--- src/rtl/mult_div_unit.sv ---
// rtl/mult_div_unit.sv - iterative 32-bit signed multiply/divide engine
// Optional MD_UNSIGNED_EN adds is_unsigned for MULTU/DIVU operation.
module mult_div_unit #(
  parameter int WIDTH = 32,
  parameter int CNT_W = 6
) (
  input  logic             CLK,
  input  logic             RST,
  input  logic             mult_start,
  input  logic             div_start,
`ifdef MD_UNSIGNED_EN
  input  logic             is_unsigned,
`endif
  input  logic [WIDTH-1:0] operand_a,
  input  logic [WIDTH-1:0] operand_b,
  output logic [WIDTH-1:0] hi_out,
  output logic [WIDTH-1:0] lo_out,
  output logic             mult_div_done,
  output logic             busy,
  output logic             div_zero
);

  typedef enum logic [1:0] {IDLE, RUN, FIX} state_t;

  state_t             state, state_nxt;
  logic [WIDTH:0]     acc;
  logic [WIDTH-1:0]   low, opm;
  logic [CNT_W-1:0]   cnt;
  logic               sign_a, sign_b, is_div, dz;

  logic               start, start_div, uns, neg_a, neg_b, b_zero;
  logic [WIDTH-1:0]   abs_a, abs_b;
  logic [WIDTH:0]     mult_sum, div_rem;
  logic [WIDTH+1:0]   div_diff;
  logic [2*WIDTH-1:0] prod, prod_fix;
  logic [WIDTH-1:0]   quot_fix, rem_fix;

  assign start     = mult_start | div_start;
  assign start_div = div_start & ~mult_start;
  assign b_zero    = (operand_b == '0);
`ifdef MD_UNSIGNED_EN
  assign uns = is_unsigned;
`else
  assign uns = 1'b0;
`endif

  // Unsigned mode forces the signs to 0, so magnitude and sign fix become no-ops.
  assign neg_a = operand_a[WIDTH-1] & ~uns;
  assign neg_b = operand_b[WIDTH-1] & ~uns;
  assign abs_a = neg_a ? -operand_a : operand_a;
  assign abs_b = neg_b ? -operand_b : operand_b;

  // acc holds the multiply upper half (with carry) or the division remainder.
  assign mult_sum = acc + {1'b0, (low[0] ? opm : {WIDTH{1'b0}})};
  assign div_rem  = {acc[WIDTH-1:0], low[WIDTH-1]};
  assign div_diff = {1'b0, div_rem} - {2'b00, opm};

  assign prod     = {acc[WIDTH-1:0], low};
  assign prod_fix = (sign_a ^ sign_b) ? -prod : prod;
  assign quot_fix = (sign_a ^ sign_b) ? -low : low;
  assign rem_fix  = sign_a ? -acc[WIDTH-1:0] : acc[WIDTH-1:0];

  always_ff @(posedge CLK or negedge RST) begin
    if (!RST) state <= IDLE;
    else      state <= state_nxt;
  end

  always_comb begin
    state_nxt = state;
    case (state)
      IDLE: if (start) state_nxt = (start_div && b_zero) ? FIX : RUN;
      RUN:  if (cnt == CNT_W'(1)) state_nxt = FIX;
      FIX:  state_nxt = IDLE;
      default: state_nxt = IDLE;
    endcase
  end

  always_ff @(posedge CLK or negedge RST) begin
    if (!RST) begin
      acc <= '0; low <= '0; opm <= '0; cnt <= '0;
      sign_a <= 1'b0; sign_b <= 1'b0; is_div <= 1'b0; dz <= 1'b0;
      hi_out <= '0; lo_out <= '0;
      mult_div_done <= 1'b0; busy <= 1'b0; div_zero <= 1'b0;
    end else begin
      mult_div_done <= 1'b0;
      div_zero      <= 1'b0;
      case (state)
        IDLE: if (start) begin
          is_div <= start_div;
          sign_a <= neg_a;
          sign_b <= neg_b;
          dz     <= start_div && b_zero;
          acc    <= '0;
          cnt    <= CNT_W'(WIDTH);
          busy   <= 1'b1;
          if (start_div) begin
            // Divide by zero keeps the raw dividend so it can be returned in hi.
            low <= b_zero ? operand_a : abs_a;
            opm <= abs_b;
          end else begin
            low <= abs_b;
            opm <= abs_a;
          end
        end
        RUN: begin
          cnt <= cnt - CNT_W'(1);
          if (is_div) begin
            acc <= div_diff[WIDTH+1] ? div_rem : div_diff[WIDTH:0];
            low <= {low[WIDTH-2:0], ~div_diff[WIDTH+1]};
          end else begin
            {acc, low} <= {mult_sum, low} >> 1;
          end
        end
        FIX: begin
          busy          <= 1'b0;
          mult_div_done <= 1'b1;
          if (dz) begin
            hi_out   <= low;
            lo_out   <= '1;
            div_zero <= 1'b1;
          end else if (is_div) begin
            hi_out <= rem_fix;
            lo_out <= quot_fix;
          end else begin
            {hi_out, lo_out} <= prod_fix;
          end
        end
        default: ;
      endcase
    end
  end

endmodule
--- config.mk ---
export PLATFORM = asap7
export DESIGN_NAME = mult_div_unit
export DESIGN_NICKNAME = d
export VERILOG_FILES = /design/src/rtl/mult_div_unit.sv
export SDC_FILE = /design/constraint.sdc
export NUM_CORES = 1
export LEC_CHECK = 0
export BUFFER_PORTS_ARGS = -buffer_cell BUFx2_ASAP7_75t_R
export CORE_MARGIN = 0.75
export CORE_UTILIZATION = 40
export CORNER = BC
export DETAILED_ROUTE_END_ITERATION = 6
export MAX_ROUTING_LAYER = M5
export PLACE_DENSITY = 0.65
export SYNTH_ARGS = -nofsm -noshare
export SYNTH_HDL_FRONTEND = slang
export SYNTH_SLANG_ARGS = --single-unit
export TNS_END_PERCENT = 5
--- constraint.sdc ---
# times in ps, capacitances in fF
create_clock -name CLK -period 740 [get_ports CLK]
set_input_delay 0 -clock CLK [delete_from_list [all_inputs] [get_ports CLK]]
set_output_delay 0 -clock CLK [all_outputs]
set_load 2 [all_outputs]
==> results by stage, run 1 <==
Floorplanning:
- The die covers between 700 and 800 um2.
- The die is between 20 and 30 um tall.
- The initialized floorplan defines 98 standard-cell rows.
- In this run the standard cell core region covers a little over 700 um2.
- The die width is roughly 28 um.
- During I/O placement, the number of pins put on the boundary was 135.
- The starting density of the core is between 40% and 50%.

Yosys:
- The flip-flop and latch count after synthesis is between 150 and 200.
- For this run, the register share of the synthesized area comes to around a quarter.
- The number of warnings reported in the yosys synthesis log is 1.
- After Yosys synthesis, and, or, nand and nor cells account for between 20% and 30% of the synthesized area.
- Synthesis produced ~2300 cells.
- The average instance area after synthesis is about 0.13 um2.
- The distinct cell type count of the synthesized netlist is between 40 and 50.
- After Yosys synthesis, full adders, half adders and majority gates account for approximately 1.8% of the synthesized area.
- The share of the synthesized netlist area taken by xor and xnor gates is 15.0%.
- The dominant combinational cell family by area after synthesis is compound AO/OA/AOI/OAI gates.
- In the synthesized netlist the dominant register cell turns out to be DFFASRHQNx1.
- The post-synthesis compound-gate area fraction is between 20% and 30%.
- The post-synthesis instance area is 286 um2.
- In the synthesized netlist the async set-or-reset flop fraction comes to 100%.

Timing:
- Adding up every negative setup slack in the final design gives 0 ps.
- The routed design could run at a clock period as short as roughly 440 ps.
- The number of hold violations in the final report is 0.
- On the final layout, the worst clock skew is roughly 12 ps.
- Timing would allow up to 2260 MHz.
- Setup repair after global routing left no endpoint under its margin.
- At the pin with the least slew margin, the transition time is roughly 310 ps.
- The count of final max-slew check failures is 0.
- The tightest slew margin relative to the limit is 3.67%.
- The share of the clock period used by the worst path after layout is 59.9%.
- Setup violations remaining at the end of the flow were counted as 0.

Placement:
- In this run, placement finished with an instance count of around 2700.
- The placer congestion estimate is 0.695.
- Port buffering added ~130 buffers.
- The wire-length estimate of the detail-placed layout is 6280 um.

Cells and area:
- The area growth from synthesis to final layout is 12.5%.
- The filler cells instantiated in the layout total around 3500.
- Excluding fillers, the count of instances in the completed layout stands at 2904.
- The count of inserted antenna diode cells is 0.
- The final layout contains approximately 2700 nets.
- The share of layout cells above drive strength 1 is between 40% and 50%.

Flow run:
- Max-cap violations in this run came to 0.

Worst hold path:
- The tightest min-delay check is of the input pin to asynchronous set/reset pin type.

Clock network:
- The TritonCTS clock tree is done.
- CTS saw roughly 180 sinks.
- The clock passes through at most 2 buffers.
- The number of buffers added by the clock tree synthesis step is 17.
- The count of instances resized after the clock tree is built is 0.
- The clock latency of the later-clocked register in the worst-skew pair is 70 ps.
- The number of setup buffers added after CTS is 0.
- CTS built an H-tree with a depth of 4.
- After clock tree synthesis, the clock-pin slew on the worst setup and hold paths is 13 ps.
- The root buffer cell is BUFx8.

Global route:
- Global routing used 26.3% of the available M3 tracks.
- The number of global-route vias before repair was approximately 21000.
- The largest net degree at the start of global routing is between 100 and 150.
- The global-route M2 utilization is a little under 30%.
- Global routing finished with a remaining overflow of 0.
- The M4 capacity usage during global routing is 4.14%.
- The busiest metal layer after global routing is M2.
- Global routing used between 10% and 20% of the available tracks across all layers.
- The wire length of the first global-routing pass is ~13000 um.

Run status:
- The flow ran to the end, and the final reports show no timing, DRC or antenna violations.

Critical path:
- The kind of critical path is flip-flop to flip-flop.
- The arrival time at the worst endpoint is 490 ps.
- For the worst flop-to-flop path, the logic depth is 10.
- Along the worst path, the maximum fanout reaches 23.
- The largest incremental delay on the critical path is roughly 99 ps.
- Among the stages of the critical path, the cell type that occurs most often is AO32x1.
- The category of the worst setup path capture point is a flip-flop.
- The highest-delay cell along the critical path is DFFASRHQNx1.
- The signal on the critical path passes through INVx1 -> OA211x2 -> AO32x1 -> AO21x1 -> AOI211x1 -> OA21x2 -> OA31x2 -> XNOR2x2 -> NAND2x1 -> AO32x1.
- The data required time of the worst path is just under 800 ps.
- The sort of element at the start of the critical path is a flip-flop.

Routing:
- The violation count after the first detailed-route iteration is 720.
- The total wire length is around 8700 um.
- Dividing the detail-routed via count by the number of cells gives approximately 8.5.
- The first detailed-routing pass ran for 5 iterations.
- The number of routed nets with antenna violations is 0.
- In the routed design, unresolved DRC markers number 0.
- The vias after detailed routing is around 25000.
- Dividing the detail-routed wire length by the instance count gives 2.99 um.

Pwr:
- For this design the static power due to leakage is 205 nW.
- Across the VDD grid, the largest voltage drop is 0.00361 V.
- Dividing total power by cell area gives a power density of 9450 nW/um2.
## Yosys cell counts (51+ instances only)
| cell | count | area (um2) |
|---|---|---|
| AND2x2 | 168 | 14.7 |
| NAND2x1 | 95 | 8.31 |
| BUFx2 | 182 | 13.3 |
| XNOR2x2 | 236 | 37.8 |
| NOR2x1 | 54 | 4.72 |
| OA21x2 | 127 | 13.0 |
| INVx1 | 178 | 7.79 |
| AO21x1 | 219 | 19.2 |
| OA211x2 | 70 | 8.16 |
| AOI21x1 | 51 | 5.95 |
| OR2x2 | 84 | 7.35 |
| AND3x1 | 89 | 7.79 |
| OR3x1 | 96 | 8.40 |
| DFFASRHQNx1 | 176 | 66.7 |
## layout by cell type, fill, tap and decap left out, types with 84 or more instances in the layout
master       netlist  layout
BUFx2            182     353
XNOR2x2          236     236
AO21x1           219     219
INVx1            178     177
DFFASRHQNx1      176     176
TIEHIx1            1     176
AND2x2           168     168
OA21x2           127     127
OR3x1             96      96
NAND2x1           95      94
AND3x1            89      89
OR2x2             84      84
## layout make-up
class | instances | area (um2) | share of cell area, %
clock inverter | 13 | 3.00 | 0.934
inverter | 179 | 7.86 | 2.44
clock buffer | 19 | 5.55 | 1.73
sequential | 176 | 66.7 | 20.7
tie | 176 | 7.70 | 2.39
tap | 246 | 7.17 | 2.23
timing repair buffer | 365 | 26.9 | 8.36
multi-input combinational | 1730 | 197 | 61.2
## sequential cells by signal, summed over array words and instances, names as in the netlist, 2 cells and up
| name | cells |
|---|---|
| acc | 33 |
| cnt | 6 |
| hi_out | 32 |
| lo_out | 32 |
| low | 32 |
| opm | 32 |
| state | 2 |
## report_power, final
| group | switching, mW | internal [mW] | total (mW) |
|---|---|---|---|
| logic | 0.821 | 1.12 | 1.94 |
| clock network | 0.192 | 0.234 | 0.426 |
| registers | 0.291 | 0.384 | 0.675 |
## final timing paths
path / from / to / slack (ps)
hold / removal: RST / cnt[0] / 0.5
setup / recovery: low[0] / acc[26] / 297
hold reg to reg: lo_out[30] / lo_out[30] / 39
setup reg to reg: low[0] / acc[26] / 297
min in group CLK: operand_a[28] / opm[28] / 4
max in group asynchronous: RST / hi_out[31] / 631
## metrics by stage
step                      util [%]  setup slack [ps]  cell area (um2)  hold slack (ps)  power (mW)
after floorplan                  -               272              294            -16.9        2.33
after global placement        42.1               316              297             22.6        2.54
after detailed placement      42.1               308              297             27.4        2.55
after CTS                     45.5               302              321            0.113        3.01
after global routing          45.6               292              322            0.406        3.11
final                         45.6               297              322            0.494        3.04
## kinds of logic after synthesis
family,Yosys count
AOI/OAI and AO/OA,713
xor gates and xnor gates,268
adders and majority gates,39
buffers and inverters,372
DFF,176
other,1
and+or+nand+nor,710
## critical path: cells and delay by family (launching register included)
family	cells	cell delay, ps
buf+inv	1	82
xor+xnor	1	27
simple gates	1	8
flops	1	99
compound gates	7	203
## routing by layer
layer	share of wire (%)	wire length [um]
M3	49	4270
M5	2.7	232
M2	34	2980
M6	0	0
M4	14	1200
M7	0	0
## what timing repair did
| item | 4_1_cts | 5_1_grt |
|---|---|---|
| setup endpoints to repair | 0 | 0 |
| hold buffers | 212 | 7 |
| endpoints found under the hold margin | 133 | 7 |
Power figures use the tool's default switching activity.
==> run 2: changes to the inputs <==
--- a/config.mk
+++ b/config.mk
@@ -5,13 +5,14 @@
 export SDC_FILE = /design/constraint.sdc
 export NUM_CORES = 1
 export LEC_CHECK = 0
+export ABC_AREA = 1
 export BUFFER_PORTS_ARGS = -buffer_cell BUFx2_ASAP7_75t_R
 export CORE_MARGIN = 0.75
 export CORE_UTILIZATION = 40
 export CORNER = BC
 export DETAILED_ROUTE_END_ITERATION = 6
 export MAX_ROUTING_LAYER = M5
-export PLACE_DENSITY = 0.65
+export PLACE_DENSITY = 0.64
 export SYNTH_ARGS = -nofsm -noshare
 export SYNTH_HDL_FRONTEND = slang
 export SYNTH_SLANG_ARGS = --single-unit
==> constraint.sdc (replaced) <==
# times in ps, capacitances in fF
create_clock -name CLK -period 450 [get_ports CLK]
set_input_delay 0 -clock CLK [delete_from_list [all_inputs] [get_ports CLK]]
set_output_delay 0 -clock CLK [all_outputs]
set_load 2 [all_outputs]
==> run 2 against run 1 <==
Compared with the run above: the flow now finishes with violations (hold timing); global-route usage is 0.15 points higher; worst hold slack worse by 3.6 ps; first-iteration DRC count is 19% lower; largest power group unchanged; die area is 11% higher; count of clock-buffer cells in the layout stayed put; highest routed layer unchanged; sequential cell count stayed put; routed wire length is 10% higher; sequential power is 100% higher; critical path depth is 5 higher.
==> results by stage, run 2 <==
Routing:
- Across all layers, the routed design uses 27000 vias.
- After detailed routing, the average wire length per cell comes to approximately 2.7 um.
- The via count normalized by instance count is 7.64.
- For this run, design rule violations remaining after detail routing come to 0.
- The length of routed wiring on M2 is 3720 um.
- The number of iterations in the first detailed-routing pass is 4.
- The wire length on M3 is around 4600 um.
- The total wire length is 9560 um.
- In the detailed route, the total length drawn on M4 is 1120 um.
- For this block, the initial DRC count from the detailed router was 583.
- The number of routed nets with antenna violations is 0.

Floorplanning:
- The height of the die is roughly 30 um.
- The die width is between 20 and 30 um.
- The area of the die is slightly below 900 um2.
- The number of placed I/O pins is ~140.
- Once the floorplan was initialized, standard cells occupied between 40% and 50% of the core.
- The core box area is between 700 and 800 um2.
- The number of core rows is 104.

Cells and area:
- The count of inserted antenna diode cells is 0.
- Ranked by flip-flop count, first place goes to acc.
- Leaving out fill and tap cells, the most frequent cell in the layout is INVx1.
- Excluding fillers, the count of instances in the completed layout stands at roughly 3500.
- The share of layout cells above drive strength 1 is about 28%.
- The flip-flop count of the largest register after layout is 33.
- After the last flow step, the layout net total stands at 3334.
- The finished layout cell area is about 360 um2.
- Relative to the synthesized area, the layout overhead comes to 13.1%.
- The top cell types in the final layout, fill and taps aside, are 406 x INVx1, 364 x BUFx2, 311 x NOR2x1.

Global route:
- After global routing the overflow that remains totals 0.
- The combined global-route utilization of all metal layers is around 17%.
- The M4 capacity usage during global routing is ~3.4%.
- The wire length of the first global-routing pass is around 14000 um.
- In the global route stage, M2 resource usage came out at 32.1%.
- The number of global-route vias before repair is 23400.
- Entering global routing, the biggest net connects 69 pins.
- For this run, global-route usage on M3 was measured as between 20% and 30%.
- The busiest metal layer after global routing is M2.

Yosys:
- Summing every instance area after synthesis gives ~320 um2.
- The commonest register cell after synthesis is DFFASRHQNx1.
- The average instance area after synthesis is 0.114 um2.
- Yosys instantiated no cell more often than INVx1.
- The cell count after synthesis came out at roughly 2800.
- The synthesized design devotes to its leading area cell type about a fifth of total area.
- After synthesis, the most frequently instantiated cells are 409 x INVx1, 311 x NOR2x1, 296 x NAND2x1, 259 x OAI21x1, 219 x AO21x1.
- The top cell type by total area after synthesis is DFFASRHQNx1.
- By area the synthesized netlist is led by DFFASRHQNx1 21%, OAI21x1 9.4%, NOR2x1 8.5%.
- The number of different library cells used by synthesis comes to about 50.
- The flip-flop and latch count after synthesis is between 150 and 200.
- The fraction of registers with async set or reset after synthesis is 100%.
- The number of warnings reported in the yosys synthesis log is 1.
- After synthesis, flip-flops and latches occupy 20.9% of the total area.

Critical path:
- The maximum fanout encountered on the critical timing path is 40.
- The category of the worst setup path capture point is a flip-flop.
- The data required time of the worst path is 491 ps.
- The arrival time at the worst endpoint is between 400 and 500 ps.
- The critical path in this run is classified as flip-flop to flip-flop.
- The source of the critical timing path is low[0].
- The sort of element at the start of the critical path is a flip-flop.
- The worst register-to-register path begins at low[0].

Timing:
- The count of final max-slew check failures is 0.
- Across the routed clock network, the largest skew measured is approximately 23 ps.
- For the pin with the worst max-slew slack, the measured transition is 230 ps.
- The timing-limited maximum frequency is about 2700 MHz.
- The worst path needs roughly 370 ps of the cycle, external delays included.
- Setup repair after global routing left no endpoint under its margin.
- Setup violations remaining at the end of the flow were counted as 0.
- The tightest hold path in the finished design has a slack of -3.14 ps.
- The number of hold violations in the final report is 3.
- The worst path uses a little over 80% of the clock period.
- Measured against its own limit, the worst slew margin works out to 28.2%.
- The total negative slack for setup checks is 0 ps.

Placement:
- After detailed placement, the total cell area comes to roughly 340 um2.
- The placer congestion estimate is about 0.7.
- The half-perimeter wire length after detailed placement is approximately 7600 um.
- In this run the tool buffered the top-level ports with 134 buffer cells.
- The placed instance count is roughly 3300.

Pwr:
- The static leakage power is between 200 and 250 nW.
- Power comes to between 7 and 8 mW.
- The cell area power density is around 22000 nW/um2.
- IR analysis of the VDD net gives a maximum drop of between 0.008 and 0.009 V.

Worst hold path:
- The launch instance of the worst min-delay path is operand_a[27].
- The type of the tightest min-delay check is input pin to flip-flop.

Clock network:
- The tree is rooted in a BUFx8.
- The TritonCTS clock tree is done.
- The number of sinks handled by clock tree synthesis is 176.
- The clock reaches the later pin of the worst-skew pair after 77 ps.
- Once the clock tree was built, the resizer swapped 0 gates to a different size.
- The clock slew at the register clock pins of the worst setup and hold paths is roughly 13 ps.
- TritonCTS created 17 clock buffers.
- The H-tree generated during clock tree synthesis spans 4 levels.
- In this run the deepest clock path goes through 2 buffers.

Flow run:
- The max-capacitance violation count is 0.

Run status:
- The run finished, with violations left.
- The checks that failed: hold timing.
run 2: cell types whose count changed after synthesis, moves of 132 or more:
cell / previous run / this run
NOR2x1: 54 / 311
INVx1: 178 / 409
OAI21x1: 46 / 259
XNOR2x2: 236 / 27
NAND2x1: 95 / 296
AOI21x1: 51 / 183
run 2: worst paths after layout:
kind	to	slack, ps	cells after the start
min in group asynchronous	lo_out[30]	6	7
worst max register to register	acc[30]	83	15
worst max-delay path	acc[30]	83	15
worst min register to register	lo_out[13]	40	1
max in group asynchronous	acc[17]	348	6
worst min-delay path	low[27]	-3	7
run 2: final cells by class:
class                           count  area, um2
Clock buffer                       19       5.66
Fill cell                        4356        431
Clock inverter                     13       3.09
Inverter                          441       19.9
Tap cell                          261       7.61
Sequential cell                   176       66.7
Tie cell                          176       7.70
Multi-Input combinational cell   2059        222
Timing Repair Buffer              393       29.4
run 2: routing by layer:
layer  vias up  part of all wire [%]
M2       15100                    39
M4         155                    12
M3        1874                    48
M7           -                     0
M6           0                     0
M5           0                   1.6
M1        9922                     -
run 2: logic make-up (layout without fill, tap and decap cells):
family / count (synthesis) / after routing / share of synthesized area [%]
xor+xnor: 124 / 124 / 6.24
flops: 176 / 176 / 20.9
compound gates: 926 / 926 / 32.3
other cells: 1 / 176 / 0.0137
simple gates: 1002 / 1002 / 30.4
buf+inv: 574 / 866 / 9.84
fa+ha+maj: 7 / 7 / 0.333
run 2: timing repair:
item,CTS,global route
hold buffers,230,1
setup buffers,0,0
hold endpoints to repair,123,1
setup endpoints to repair,0,0
run 2: where the power goes:
part	leakage (nW)	total (mW)	switching, mW	internal, mW
Clock	7.00	0.706	0.313	0.393
Combinational	178	5.86	3.49	2.37
Sequential	20.2	1.36	0.404	0.961
Total	205	7.93	4.21	3.72
run 2: stage by stage:
| stage | setup WS (ps) | util, % |
|---|---|---|
| 2_1_floorplan | 157 | - |
| 3_3_place_gp | 114 | 42.4 |
| 3_5_place_dp | 110 | 42.4 |
| 4_1_cts | 107 | 45.6 |
| 5_1_grt | 76.9 | 45.6 |
| 6_report | 83.0 | 45.6 |
run 2: worst max-delay path: stages (launching register included):
cell         delay [ps]
DFFASRHQNx1          65
BUFx6f               30
NOR2x1               29
NOR2x1               19
INVx1                10
NAND2x1              19
NOR2x1               19
NAND2x1              20
NOR2x1               21
NAND2x1              17
INVx1                10
OAI21x1               8
NAND3x1               9
AOI21x1              12
AOI21x1              11
OAI21x1               9
==> run 3: changes to the inputs <==
==> constraint.sdc (replaced) <==
# times in ps, capacitances in fF
create_clock -name CLK -period 345 [get_ports CLK]
set_input_delay 0 -clock CLK [delete_from_list [all_inputs] [get_ports CLK]]
set_output_delay 0 -clock CLK [all_outputs]
set_load 2 [all_outputs]
==> run 3 against run 2 <==
Compared with the run above: the run now ends clean; critical path type unchanged; setup slack worse by 56 ps; routed wire length barely moved; register-to-register slack worse by 56 ps; clock skew down 14 ps; largest power group unchanged; count of clock-buffer cells in the layout stayed put; first-iteration DRC count fell by 7.2%.
==> results by stage, run 3 (synthesis results as in run 2) <==
Cells and area:
- The share of layout cells above drive strength 1 is around 29%.
- After the last flow step, the layout net total stands at 3403.
- The utilization of the core after routing is a little under half.
- 0 antenna diodes ended up in the layout.
- The finished layout cell area is around 370 um2.
- The finished layout holds around 3600 standard cells, fillers aside.
- acc holds more flip-flops than any other register.
- The register with the most flip-flops in the layout has 33 of them.
- Relative to the synthesized area, the layout overhead comes to 14.9%.
- Leaving out fill and tap cells, the most frequent cell in the layout is INVx1.
- Leaving out fill and tap cells, the most frequent cells in the layout are 406 x INVx1, 368 x BUFx2, 311 x NOR2x1.

Timing:
- In the final timing run, aggregate negative setup slack is 0 ps.
- The number of hold violations in the final report is 0.
- At the pin with the least slew margin, the transition time is between 200 and 250 ps.
- Measured against its own limit, the worst slew margin works out to 36.8%.
- Clock skew on the completed layout was measured at roughly 9 ps.
- The count of final max-slew check failures is 0.
- The total of endpoints with negative setup slack in the final report is 0.
- In the finished design, the share of the clock period the worst path needs comes to between 90% and 100%.
- The timing-limited maximum frequency is about 3100 MHz.
- After layout, the minimum clock period comes to ~320 ps.
- The final worst-path setup slack is between 20 and 30 ps.
- Setup repair after global routing left no endpoint under its margin.

Routing:
- Detailed routing placed a total of approximately 1200 um of wire on M4.
- Wires add up to 9560 um.
- For this block, wires on M2 add up to ~3700 um.
- Summed over all nets, wire length on M3 after detailed routing comes to approximately 4500 um.
- Dividing the detail-routed wire length by the instance count gives ~2.7 um.
- The detailed router placed 27400 vias in this run.
- The via count normalized by instance count is 7.60.
- After detailed routing, the number of remaining DRC violations is 0.
- The violation count after the first detailed-route iteration is 541.
- The number of routed nets with antenna violations is 0.
- The number of iterations in the first detailed-routing pass is 4.

Critical path:
- On the worst path, the slowest cell contributes a delay of approximately 46 ps.
- By startpoint and endpoint, the worst setup path is classified as flip-flop to flip-flop.
- The sort of element at the start of the critical path is a flip-flop.
- The cell family contributing the most delay on the critical path is compound AO/OA/AOI/OAI gates.
- The worst setup slack for register-to-register paths is approximately 27 ps.
- The cell that appears most often on the critical path is OAI21x1.
- The maximum fanout encountered on the critical timing path is 17.
- The arrival time at the worst endpoint is between 300 and 400 ps.
- Walking the worst path, the cells encountered are BUFx6f -> INVx3 -> BUFx3 -> AO21x1 -> AO21x1 -> AOI21x1 -> AOI21x1 -> OAI21x1 -> OAI21x1 -> AND2x2 -> NOR2x1 -> OAI21x1 -> NAND2x1.
- The worst setup path is captured at a flip-flop.
- The data required time of the worst path is around 400 ps.
- Together, buffers and inverters on the worst path number 3.
- The highest-delay cell along the critical path is DFFASRHQNx1.

Placement:
- The quantity of I/O buffers inserted on ports is ~130.
- The worst slack at placement is 35.2 ps.
- The HPWL after detailed placement is about 7700 um.
- Counting tap cells, the placed design contains a total of between 3000 and 4000 instances.
- The placer congestion estimate is roughly 0.73.
- After detailed placement, the total cell area comes to around 340 um2.

Pwr:
- Internal power comes to ~4.9 mW.
- In this run the power spent charging and discharging nets is around 5.5 mW.
- The cell area power density is approximately 28000 nW/um2.
- The share of total power consumed by net switching is roughly 53%.
- The fraction of power consumed by the clock network is 8.5%.
- For this design the static power due to leakage is ~210 nW.
- The worst IR drop on VDD is about 0.011 V.
- The share of total power dissipated in combinational logic is roughly 76%.
- Of the total power, registers draw between 10% and 20%.

Floorplanning:
- In this run the vertical extent of the chip is ~30 um.
- The number of placed I/O pins is around 140.
- The core region is about 800 um2.
- The area of the die is roughly 900 um2.
- From left edge to right edge, the die measures ~30 um.
- The starting density of the core is approximately 40%.
- The floorplan has 104 rows.

Clock network:
- The number of sinks handled by clock tree synthesis is roughly 180.
- The H-tree was split into 4 levels.
- After clock tree synthesis, the clock-pin slew on the worst setup and hold paths is around 12 ps.
- The maximum root-to-sink buffer count is 2.
- The count of instances resized after the clock tree is built is 0.
- The cell sitting at the root of the clock tree is a BUFx8.
- The post-CTS setup buffer count is 0.
- The number of buffers added by the clock tree synthesis step is 17.
- After clock tree synthesis, the flow added hold-fix buffers numbering ~230.
- The clock latency of the later-clocked register in the worst-skew pair is approximately 65 ps.
- The TritonCTS clock tree is done.

Flow run:
- The max-capacitance violation count is 0.

Global route:
- The first global-routing pass estimated 13900 um of wire.
- The global route total overflow is 0.
- The number of global-route vias before repair was roughly 23000.
- The largest net degree at the start of global routing is 69.
- The combined global-route utilization of all metal layers is 16.7%.

Run status:
- The flow ran to the end, and the final reports show no timing, DRC or antenna violations.

Worst hold path:
- The tightest min-delay check is of the input pin to asynchronous set/reset pin type.
[run 3: cell types whose count changed in the layout (fill, tap and decap cells not counted)]
cell and delta:
BUFx2 +4, BUFx3 +61, BUFx6f +5, BUFx8 -1
CKINVDCx6p67 +1, CKINVDCx8 -3, INVx3 +2
[run 3: layer usage]
metal / up-vias / global-route usage [%] / share of wire (%)
M1: 10100 / - / -
M2: 15300 / 31.7 / 39
M3: 1913 / 25.0 / 47
M4: 160 / 3.75 / 12
M5: 0 / 2.07 / 1.9
M6: 0 / - / 0
M7: - / - / 0
[run 3: worst reg2reg max path, stage delays in order, from the launching register on]
cell,delay (ps)
DFFASRHQNx1,46
BUFx6f,19
INVx3,39
BUFx3,32
AO21x1,23
AO21x1,22
AOI21x1,22
AOI21x1,22
OAI21x1,14
OAI21x1,13
AND2x2,20
NOR2x1,9
OAI21x1,8
NAND2x1,10
[run 3: cell type report]
class | instances | area [um2]
Clock buffer | 19 | 5.55
Clock inverter | 13 | 2.62
Fill cell | 4361 | 426
Inverter | 441 | 19.9
Multi-Input combinational cell | 2059 | 222
Sequential cell | 176 | 66.7
Tap cell | 261 | 7.61
Tie cell | 176 | 7.70
Timing Repair Buffer | 462 | 35.7
[run 3: per-stage QoR]
step	hold slack, ps	power, mW
global route	0.943	10.8
finish	1.43	10.4
CTS	0.365	10.3
global placement	21.4	9.24
floorplan	-16.9	8.13
detailed placement	19.4	9.25
[run 3: worst paths after layout]
check                                    from         end  cells after the start
worst max-delay path                   low[0]     acc[18]                     13
worst min-delay path                      RST  lo_out[14]                      6
worst max register to register         low[0]     acc[18]                     13
worst min register to register         cnt[1]      cnt[1]                      1
max in group asynchronous                 RST     acc[29]                      6
min in group CLK                operand_a[28]     low[28]                      7
[run 3: power groups by stage]
stage                     sequential, mW  clock (mW)  combinational [mW]
final                               1.64       0.885                7.90
after detailed placement            1.65           0                7.60
after floorplan                     1.55           0                6.58
after CTS                           1.63       0.887                7.83
after global routing                1.66       0.915                8.18
after global placement              1.65           0                7.59
